File: config.mk
export PLATFORM = asap7
export DESIGN_NAME = spi_slave_regif
export DESIGN_NICKNAME = d
export VERILOG_FILES = /design/src/rtl/spi_slave_regif.sv
export SDC_FILE = /design/constraint.sdc
export NUM_CORES = 1
export LEC_CHECK = 0
export ABC_CLOCK_PERIOD_IN_PS = 210
export BUFFER_PORTS_ARGS = -buffer_cell BUFx2_ASAP7_75t_R
export CORE_MARGIN = 3
export CORE_UTILIZATION = 58
export CORNER = BC
export DETAILED_ROUTE_END_ITERATION = 8
export HOLD_SLACK_MARGIN = 5.0
export PLACE_DENSITY = 0.83
export SETUP_SLACK_MARGIN = 50.0
export SLEW_MARGIN = 20
export SYNTH_ARGS = -nofsm -noshare
export SYNTH_HDL_FRONTEND = slang
export SYNTH_SLANG_ARGS = --single-unit
File: constraint.sdc
# times in ps, capacitances in fF
create_clock -name clk -period 210 [get_ports clk]
set_input_delay 10.5 -clock clk [delete_from_list [all_inputs] [get_ports clk]]
set_output_delay 10.5 -clock clk [all_outputs]
set_load 0.5 [all_outputs]
File: src/rtl/spi_slave_regif.sv
// spi_slave_regif: SPI mode-0 slave bridging 32-bit frames onto a simple
// register bus. Frame layout, MSB first: [31] rd, [30:16] addr, [15:0] wdata.
// All SPI inputs are oversampled by clk through SYNC_STAGES flops.
//
// Ports
//   clk, rst         system clock, synchronous active-high reset
//   sclk, ss_n, mosi SPI inputs from the master (asynchronous to clk)
//   miso             SPI output to the master
//   reg_addr         register address, held between frames
//   reg_wr_en        one-clk write strobe, with reg_wdata
//   reg_wdata        write data, held between frames
//   reg_rd_en        one-clk read strobe
//   reg_rdata        read data, sampled the clk after reg_rd_en
//   frame_done       one-clk pulse per completed frame
//   frame_err        one-clk pulse per aborted frame
//
// state   | meaning
// IDLE    | ss_n high, waiting for ss_n falling edge
// CMD     | receiving rd flag and address (rising edges 0..15)
// DATA    | receiving write data / driving read data (rising edges 16..31)
// WAIT_SS | frame over or reset seen; ignore sclk until ss_n high
module spi_slave_regif #(
  parameter int SYNC_STAGES = 2
) (
  input  logic        clk,
  input  logic        rst,
  input  logic        sclk,
  input  logic        ss_n,
  input  logic        mosi,
  output logic        miso,
  output logic [14:0] reg_addr,
  output logic        reg_wr_en,
  output logic [15:0] reg_wdata,
  output logic        reg_rd_en,
  input  logic [15:0] reg_rdata,
  output logic        frame_done,
  output logic        frame_err
);

  localparam logic [1:0] ST_IDLE    = 2'd0;
  localparam logic [1:0] ST_CMD     = 2'd1;
  localparam logic [1:0] ST_DATA    = 2'd2;
  localparam logic [1:0] ST_WAIT_SS = 2'd3;

  logic [SYNC_STAGES-1:0] sclk_sync, ss_sync, mosi_sync;
  logic                   sclk_q, ss_q;
  logic [1:0]             fill_cnt;
  logic                   sclk_s, ss_s, mosi_s;
  logic                   sclk_rise, sclk_fall, ss_fall, ss_rise, sync_ok;

  logic [1:0]  state;
  logic [4:0]  bit_cnt;
  logic [14:0] rx_sr;
  logic [15:0] tx_sr;
  logic        rd_q;
  logic        rd_cap;

  assign sclk_s    = sclk_sync[SYNC_STAGES-1];
  assign ss_s      = ss_sync[SYNC_STAGES-1];
  assign mosi_s    = mosi_sync[SYNC_STAGES-1];
  assign sclk_rise = sclk_s & ~sclk_q;
  assign sclk_fall = ~sclk_s & sclk_q;
  assign ss_fall   = ~ss_s & ss_q;
  assign ss_rise   = ss_s & ~ss_q;
  // The synchronizers come out of reset showing ss_n high; only trust the
  // sampled ss_n once the real pin value has propagated through every stage,
  // otherwise a reset with ss_n held low would look like a fresh frame start.
  assign sync_ok   = (fill_cnt == 2'(SYNC_STAGES));

  always_ff @(posedge clk) begin
    if (rst) begin
      sclk_sync <= '0;
      ss_sync   <= '1;
      mosi_sync <= '0;
      sclk_q    <= 1'b0;
      ss_q      <= 1'b1;
      fill_cnt  <= 2'd0;
    end else begin
      sclk_sync <= {sclk_sync[SYNC_STAGES-2:0], sclk};
      ss_sync   <= {ss_sync[SYNC_STAGES-2:0], ss_n};
      mosi_sync <= {mosi_sync[SYNC_STAGES-2:0], mosi};
      sclk_q    <= sclk_s;
      ss_q      <= ss_s;
      if (!sync_ok) fill_cnt <= fill_cnt + 2'd1;
    end
  end

  always_ff @(posedge clk) begin
    if (rst) begin
      state      <= ST_WAIT_SS;
      bit_cnt    <= 5'd0;
      rx_sr      <= '0;
      tx_sr      <= '0;
      rd_q       <= 1'b0;
      rd_cap     <= 1'b0;
      miso       <= 1'b0;
      reg_addr   <= '0;
      reg_wdata  <= '0;
      reg_wr_en  <= 1'b0;
      reg_rd_en  <= 1'b0;
      frame_done <= 1'b0;
      frame_err  <= 1'b0;
    end else begin
      reg_wr_en  <= 1'b0;
      reg_rd_en  <= 1'b0;
      frame_done <= 1'b0;
      frame_err  <= 1'b0;
      // reg_rdata is valid the clk after the read strobe
      rd_cap     <= reg_rd_en;
      if (rd_cap) tx_sr <= reg_rdata;

      case (state)
        ST_IDLE: begin
          miso <= 1'b0;
          if (ss_fall) begin
            state   <= ST_CMD;
            bit_cnt <= 5'd0;
            rx_sr   <= '0;
            rd_q    <= 1'b0;
          end
        end

        ST_CMD: begin
          if (ss_rise) begin
            frame_err <= 1'b1;
            miso      <= 1'b0;
            state     <= ST_IDLE;
          end else if (sclk_rise) begin
            rx_sr   <= {rx_sr[13:0], mosi_s};
            bit_cnt <= bit_cnt + 5'd1;
            if (bit_cnt == 5'd15) begin
              rd_q      <= rx_sr[14];
              reg_addr  <= {rx_sr[13:0], mosi_s};
              reg_rd_en <= rx_sr[14];
              state     <= ST_DATA;
            end
          end
        end

        ST_DATA: begin
          if (ss_rise) begin
            frame_err <= 1'b1;
            miso      <= 1'b0;
            state     <= ST_IDLE;
          end else if (sclk_rise) begin
            rx_sr   <= {rx_sr[13:0], mosi_s};
            bit_cnt <= bit_cnt + 5'd1;
            if (bit_cnt == 5'd31) begin
              if (!rd_q) begin
                reg_wr_en <= 1'b1;
                reg_wdata <= {rx_sr, mosi_s};
              end
              frame_done <= 1'b1;
              miso       <= 1'b0;
              state      <= ST_WAIT_SS;
            end
          end else if (sclk_fall && rd_q) begin
            // falling edges 15..30 present read data bits 15..0
            miso  <= tx_sr[15];
            tx_sr <= {tx_sr[14:0], 1'b0};
          end
        end

        ST_WAIT_SS: begin
          miso <= 1'b0;
          if (sync_ok && ss_s) state <= ST_IDLE;
        end

        default: state <= ST_WAIT_SS;
      endcase
    end
  end

endmodule

==> metrics, run 1 <==
actual slew at the worst max-slew pin=103 ps; share of layout cells above drive strength 1=48.9%; post-synth cell types=27; Seq/Total Area, Yosys=between 40 and 50%; total congestion overflow=0; GRT Total Usage=about 5.5%; CP endpoint=rd_q; Critical Path Source Type=flop; Max IR drop VDD=8.47 mV; TritonCTS Buffers=9; unrepaired setup endpoints after global routing=yes; maxcap violations=0; crit end category=flop; Final min period=189 ps; Pwr per Cell Area=18300 nW/um2; CTS Sinks=86; DR vias/cell=6.58; Synth area leader=DFFHQNx1; maximum fanout along the worst path=15; mapped cell area=55.9 um2; Hold Crit Start=mosi; M2 wire length=between 400 and 500 um; Initial Util=60.5%; HPWL after DPL=740 um; flops & latches, synth=between 80 and 90; most common cell after layout, fill and taps aside=BUFx2; antenna viol nets, final=0; PortBufs=between 50 and 60; slew margin rel.=68.0%; minimum setup slack among reg-to-reg paths=21 ps; DRC viols=0; vias in the first global route=3710; Synth-to-Final Area Change=24.8%; synth warn=1; via count=4064; Slew Limit Fails=0; most frequent cells in the layout=BUFx2, DFFHQNx1, NAND2x1; R2R Path Start=state[1]; final wirelength=1.17 mm; # IOs=57; clk slew on worst S/H paths=between 20 and 30 ps; Finish-stage setup viols=0; first-pass detailed-route iteration total=4; Routed M3 length=585 um; worst setup path startpoint=state[1]; Die Width=15.8 um; Pleak=50.7 nW; H-tree depth=3; CTS tree=built; Clk Latency, worst-skew pair=50 ps; Synth Instances=between 400 and 500; row cnt=35; path depth of the worst reg2reg path=6; largest net degree at the start of global routing=56; Period Utilization, post-route=roughly nine tenths; antenna cells=0; Setup WS pre-CTS=9.86 ps; die area=roughly 250 um2; post-synth net total=~440; mean routed wirelength per cell=between 1.5 and 2 um; Hold WC Path Type=in2reg; Synth area leaders=DFFHQNx1, NAND2x1, OA211x2; core footprint=92.4 um2; Clock Path Buffers=2; Setup WS post-layout=21.1 ps; required time of the critical path=247 ps; nets=about 570; WL M4=102 um; root buf cell=BUFx2; Die Height=15.8 um; final hold vios=0; first-pass GRT wire length=1.81 mm; Crit path arrival time=226 ps; fmax=5.29 GHz; gpl congestion=0.517; Final TNS setup=0 ps; Layout Skew=5.26 ps; Post-Syn Area per Cell=between 0.1 and 0.15 um2; RR Endpoint=rd_q; Setup Crit Path Kind=reg2reg; status=finished clean; Synth top area share=44.9%; initial drt markers=117
-- power breakdown --
part | internal, W | switching, W | leakage, nW
clock network | 0.000145 | 0.000222 | 1.18
registers | 0.000636 | 0.0000166 | 14.1
logic | 0.000139 | 0.000119 | 35.5
total | 0.000920 | 0.000358 | 50.7
-- per-stage QoR --
stage / area (um2) / hold slack, ps / power [W] / std cells / utilization (%)
floorplan: 56.7 / 12.7 / 0.000866 / 423 / -
CTS: 68.2 / 5.32 / 0.00127 / 608 / 73.8
global placement: 61.0 / 24.4 / 0.000868 / 533 / 66.1
finish: 69.7 / 7.19 / 0.00128 / 618 / 75.5
detailed placement: 61.0 / 24.4 / 0.000871 / 533 / 66.1
global route: 69.7 / 5.02 / 0.00130 / 618 / 75.5
-- cell usage after synthesis (all sizes together) --
cell,number
AND3,4
AO21,10
AOI21,21
AO31,1
OA211,49
OR2,18
OR4,2
OAI21,17
OA33,1
OA21,3
XOR2,2
NOR2,9
OR3,25
AND4,4
BUF,32
AND2,7
INV,53
NAND2,73
AOI221,2
OR5,3
AO211,1
DFFHQN,86
-- state kept, by name, summed over array words and instances, names as in the netlist, 2 cells and up --
register and count:
state 2, sclk_sync 2, rx_sr 15, tx_sr 16, fill_cnt 2, reg_addr 15
ss_sync 2, bit_cnt 5, reg_wdata 16, mosi_sync 2
-- how the worst min path moves through the flow --
stage,end,depth (start not counted)
after CTS,sclk_sync[0],5
final,mosi_sync[0],5
after floorplan,mosi_sync[0],1
after global routing,mosi_sync[0],5
after global placement,sclk_sync[0],2
after detailed placement,sclk_sync[0],2
-- worst max-delay path, cell delays in order (launching register included) --
cell,delay (ps)
DFFHQNx2,53
BUFx3,19
OA211x2,30
AND4x2,21
BUFx6f,20
OR3x1,23
AOI21x1,9
-- per-layer routing --
| metal | track usage (%) | part of all wire (%) |
|---|---|---|
| M3 | 11.2 | 50 |
| M2 | 11.9 | 37 |
| M4 | 1.50 | 8.7 |
| M5 | 2.05 | 4.7 |
| M7 | 0 | 0 |
| M6 | 0 | 0 |
-- layout make-up --
type / count / area, um2
Timing Repair Buffer: 142 / 11.9
Sequential cell: 86 / 25.1
Tap cell: 70 / 2.04
Clock buffer: 11 / 1.21
Inverter: 53 / 2.42
Fill cell: 441 / 22.6
Multi-Input combinational cell: 252 / 26.7
Clock inverter: 4 / 0.335
-- cell families (layout without fill, tap and decap cells) --
family / after synthesis / in the layout / synth area share [%]
compound gates: 105 / 105 / 22.1
xor+xnor: 2 / 2 / 0.574
buf+inv: 85 / 210 / 9.24
flops: 86 / 86 / 44.9
simple gates: 145 / 145 / 23.2
-- repair_timing --
item                                   CTS  global route
setup buffers                           12             5
setup endpoints to repair               73            73
endpoints found under the hold margin   23             2
cloned                                   4             3
pin swaps                               23            14
hold buffers                            44             2
resized for setup                       25            18
(Power assumes the default switching activity.)
==> run 2, diff against run 1 <==
--- a/config.mk
+++ b/config.mk
@@ -6,10 +6,11 @@
 export NUM_CORES = 1
 export LEC_CHECK = 0
 export ABC_CLOCK_PERIOD_IN_PS = 210
-export BUFFER_PORTS_ARGS = -buffer_cell BUFx2_ASAP7_75t_R
+export BUFFER_PORTS_ARGS = -buffer_cell BUFx3_ASAP7_75t_R
 export CORE_MARGIN = 3
 export CORE_UTILIZATION = 58
 export CORNER = BC
+export CTS_CLUSTER_SIZE = 30
 export DETAILED_ROUTE_END_ITERATION = 8
 export HOLD_SLACK_MARGIN = 5.0
 export PLACE_DENSITY = 0.83
==> run 2 against run 1 <==
Effect of this change:
- register-to-register slack improved by 2 ps
- total power is 7.5% higher
- cell count is 2.6% higher
- cell area up 3.6%
- via count increased by 2.0%
- critical path type unchanged
- combinational power is 21% higher
- clock power increased by 12%
==> metrics, run 2 (synthesized netlist as in run 1, its figures left out) <==
status=finished clean; Hold WC Path Type=in2reg; final hold vios=0; actual slew at the worst max-slew pin=about 69 ps; crit end category=flop; # IOs=57; clk slew on worst S/H paths=33 ps; DR vias/cell=6.54; Pleak=53.4 nW; Die Height=around 16 um; Final TNS setup=0 ps; required time of the critical path=248 ps; Crit path arrival time=225 ps; Final min period=between 150 and 200 ps; Slew Limit Fails=0; Initial Util=60.5%; CTS tree=built; die area=250 um2; fmax=between 5 and 6 GHz; nets=580; placed cell area=61.8 um2; M2 wire length=437 um; antenna viol nets, final=0; Filler Cells Inserted=403; total congestion overflow=0; first-pass GRT wire length=1.82 mm; Finish-stage setup viols=0; final wirelength=1.16 mm; initial drt markers=75; most frequent cells in the layout=BUFx3, DFFHQNx1, NAND2x1; Pwr per Cell Area=19000 nW/um2; most common cell after layout, fill and taps aside=BUFx3; share of layout cells above drive strength 1=49.5%; first-pass detailed-route iteration total=4; Setup WS post-layout=22.9 ps; vias in the first global route=3706; largest net degree at the start of global routing=41; Setup WS pre-CTS=12.0 ps; GRT Total Usage=between 5 and 6%; Synth-to-Final Area Change=29.3%; CTS Sinks=between 80 and 90; row cnt=35; Setup Crit Path Kind=reg2reg; top flop regs=reg_wdata (16), tx_sr (16); design area=approximately 72 um2; mean routed wirelength per cell=1.83 um; post-route insts no fill=approximately 630; WL M4=89 um; PortBufs=56; TritonCTS Buffers=9; Critical Path Source Type=flop; gpl congestion=0.520; Clock Path Buffers=2; Max IR drop VDD=8.04 mV; core footprint=92.4 um2; DP Cell Count=roughly 530; Clk Latency, worst-skew pair=between 50 and 60 ps; maxcap violations=0; Period Utilization, post-route=between 80% and 90%; Routed M3 length=~580 um; Die Width=15.8 um; H-tree depth=3; Power, Total=0.00137 W; slew margin rel.=78.6%; DRC viols=0; via count=around 4100; unrepaired setup endpoints after global routing=yes; maximum fanout along the worst path=6; root buf cell=BUFx2; antenna cells=0; HPWL after DPL=746 um; top layer reached by signal wires=M5; Layout Skew=4.65 ps
==> run 2: changes by cell type in the layout (fill, tap and decap cells not counted), sizes merged <==
cell	previous run	this run
BUF	153	165
NAND2	73	76
AND2	7	8
CKINVDC	0	1
INV	57	56
==> run 2: critical path, stage by stage (launching register included) <==
cell      delay, ps
DFFHQNx1         43
OR4x2            42
OR2x2            22
OA211x2          24
OR5x1            34
AOI21x1           9
==> run 2: routing by layer <==
metal	up-vias	global-route usage (%)
M2	2220	12.0
M6	0	0
M5	0	2.13
M3	202	11.2
M1	1676	-
M4	46	1.64
M7	-	0
==> run 2: power by group <==
part           leakage (nW)  switching (W)  internal (W)
Sequential             14.0      0.0000127      0.000635
Clock                  1.47       0.000232      0.000182
Combinational          37.9       0.000139      0.000175
==> run 2: cell type report <==
cell class	instances	area, um2	area share [%]
multi-input combinational	256	27.1	37.5
sequential	86	25.1	34.7
timing repair buffer	153	13.5	18.7
inverter	53	2.41	3.33
tap	70	2.04	2.83
clock buffer	12	1.44	2.00
clock inverter	4	0.612	0.848
==> run 2: worst paths after layout <==
kind / startpoint / endpoint / slack (ps) / depth (start not counted)
max: bit_cnt[3] / miso / 23 / 5
min reg2reg: ss_sync[0] / ss_sync[1] / 29 / 1
max reg2reg: bit_cnt[3] / miso / 23 / 5
min: rst / state[0] / 13 / 4
==> run 2: per-stage QoR <==
| step | utilization [%] | hold slack, ps |
|---|---|---|
| final | 78.2 | 12.9 |
| after global routing | 78.2 | 9.92 |
| after CTS | 76.6 | 5.85 |
| after detailed placement | 67.0 | 23.7 |
| after global placement | 67.0 | 23.6 |
| after floorplan | - | 12.7 |
==> run 2: repair_timing <==
action	in CTS	in global routing
setup endpoints to repair	72	72
pin swaps	26	21
endpoints found under the hold margin	32	1
setup buffers	16	14
resized for setup	31	5
gates cloned	8	0
hold buffers	46	1
==> run 3, diff against run 2 <==
==> constraint.sdc (replaced) <==
# times in ps, capacitances in fF
create_clock -name clk -period 210 [get_ports clk]
set_input_delay 42 -clock clk [delete_from_list [all_inputs] [get_ports clk]]
set_output_delay 42 -clock clk [all_outputs]
set_load 0.5 [all_outputs]
==> run 3 against run 2 <==
Effect of this change:
- highest routed layer unchanged
- critical path type unchanged
- non-clock buffer count fell by 47
- worst setup slack got worse by 3.8 ps
- global-route usage fell by 0.39 points
- sequential power rose by 0.9%
==> metrics, run 3 (synthesized netlist as in run 1, its figures left out) <==
Clk Latency, worst-skew pair=50 ps; Crit path arrival time=240 ps; Max IR drop VDD=6.69 mV; required time of the critical path=between 200 and 300 ps; GRT Total Usage=5.16%; initial drt markers=97; TritonCTS Buffers=9; Die Height=15.8 um; antenna viol nets, final=0; Die Width=about 16 um; final hold vios=0; status=finished clean; # IOs=57; Setup Crit Path Kind=reg2reg; most frequent cells in the layout=BUFx3, DFFHQNx1, NAND2x1; vias in the first global route=3477; slew margin rel.=78.2%; PortBufs=56; top flop regs=reg_wdata (16), tx_sr (16); Finish-stage setup viols=0; DP Cell Count=533; DRC viols=0; first-pass GRT wire length=around 1.7 mm; H-tree depth=3; nets=around 530; crit end category=flop; Final min period=191 ps; Synth-to-Final Area Change=21.8%; Critical Path Source Type=flop; Layout Skew=5.05 ps; fmax=around 5.2 GHz; first-pass detailed-route iteration total=3; core footprint=approximately 92 um2; mean routed wirelength per cell=1.89 um; CTS Sinks=86; gpl congestion=0.522; Setup WS post-layout=19.1 ps; die area=250 um2; via count=about 3900; Hold WC Path Type=in2reg; Slew Limit Fails=0; total congestion overflow=0; share of layout cells above drive strength 1=45.0%; Period Utilization, post-route=90.9%; DR vias/cell=about 6.6; HPWL after DPL=765 um; actual slew at the worst max-slew pin=69.8 ps; antenna cells=0; Core Util, Final=about three quarters; Final TNS setup=0 ps; Pleak=51.1 nW; unrepaired setup endpoints after global routing=yes; post-route insts no fill=roughly 580; final wirelength=1.10 mm; Clock Path Buffers=2; clk slew on worst S/H paths=approximately 33 ps; row cnt=35; Setup WS pre-CTS=10.8 ps; maximum fanout along the worst path=17; CTS tree=built; maxcap violations=0; Initial Util=approximately three fifths; most common cell after layout, fill and taps aside=BUFx3; largest net degree at the start of global routing=33; Pwr per Cell Area=approximately 19000 nW/um2; root buf cell=BUFx2
==> run 3: cell count changes in the layout (fill, tap and decap cells not counted), moves of 3 or more <==
cell	change
BUFx6f	+3
NAND2x2	-4
BUFx2	-45
BUFx3	-6
==> run 3: report_power, final <==
part | internal [W] | switching [W] | leakage (nW)
sequential | 0.000636 | 0.0000175 | 14.1
clock | 0.000152 | 0.000233 | 1.29
combinational | 0.000129 | 0.000114 | 35.8
==> run 3: final timing paths <==
check,cells past startpoint,slack [ps],end,from
worst max-delay path,6,19,reg_wdata[0],bit_cnt[1]
worst min-delay path,3,11,mosi_sync[0],mosi
worst max register to register,6,19,reg_wdata[0],bit_cnt[1]
worst min register to register,1,32,ss_sync[1],ss_sync[0]
==> run 3: critical path, cell delays in order (launching register included) <==
cell and delay, ps:
DFFHQNx1 43, OR4x2 43, NOR2x2 10, AND4x2 32, BUFx6f 19, NAND2x1 8, OA211x2 26
==> run 3: timing repair <==
| action | 4_1_cts | 5_1_grt |
|---|---|---|
| gates resized for setup | 32 | 9 |
| endpoints found under the hold margin | 3 | 0 |
| pin swaps | 12 | 11 |
| setup buffers | 12 | 13 |
| gates cloned | 4 | 2 |
| endpoints found under the setup margin | 72 | 97 |
| hold buffers | 3 | 0 |
==> run 3: cell type report <==
type | count | area (um2)
multi-input combinational | 252 | 26.5
clock inverter | 5 | 0.467
fill | 462 | 24.3
sequential | 86 | 25.1
tap | 70 | 2.04
timing repair buffer | 106 | 10.3
inverter | 53 | 2.43
clock buffer | 11 | 1.21
==> run 3: per-layer routing <==
metal	routed length [um]	track usage, %
M2	416	11.0
M3	539	10.3
M4	82	1.64
M5	60	2.07
M6	0	0
M7	0	0
==> run 3: per-stage QoR <==
step	total power [W]	area [um2]	hold WS (ps)
after floorplan	0.000866	56.7	30.4
after global placement	0.000866	61.8	30.6
after detailed placement	0.000869	61.8	31.1
after CTS	0.00126	66.5	11.3
after global routing	0.00131	68.0	8.63
final	0.00128	68.0	11.2
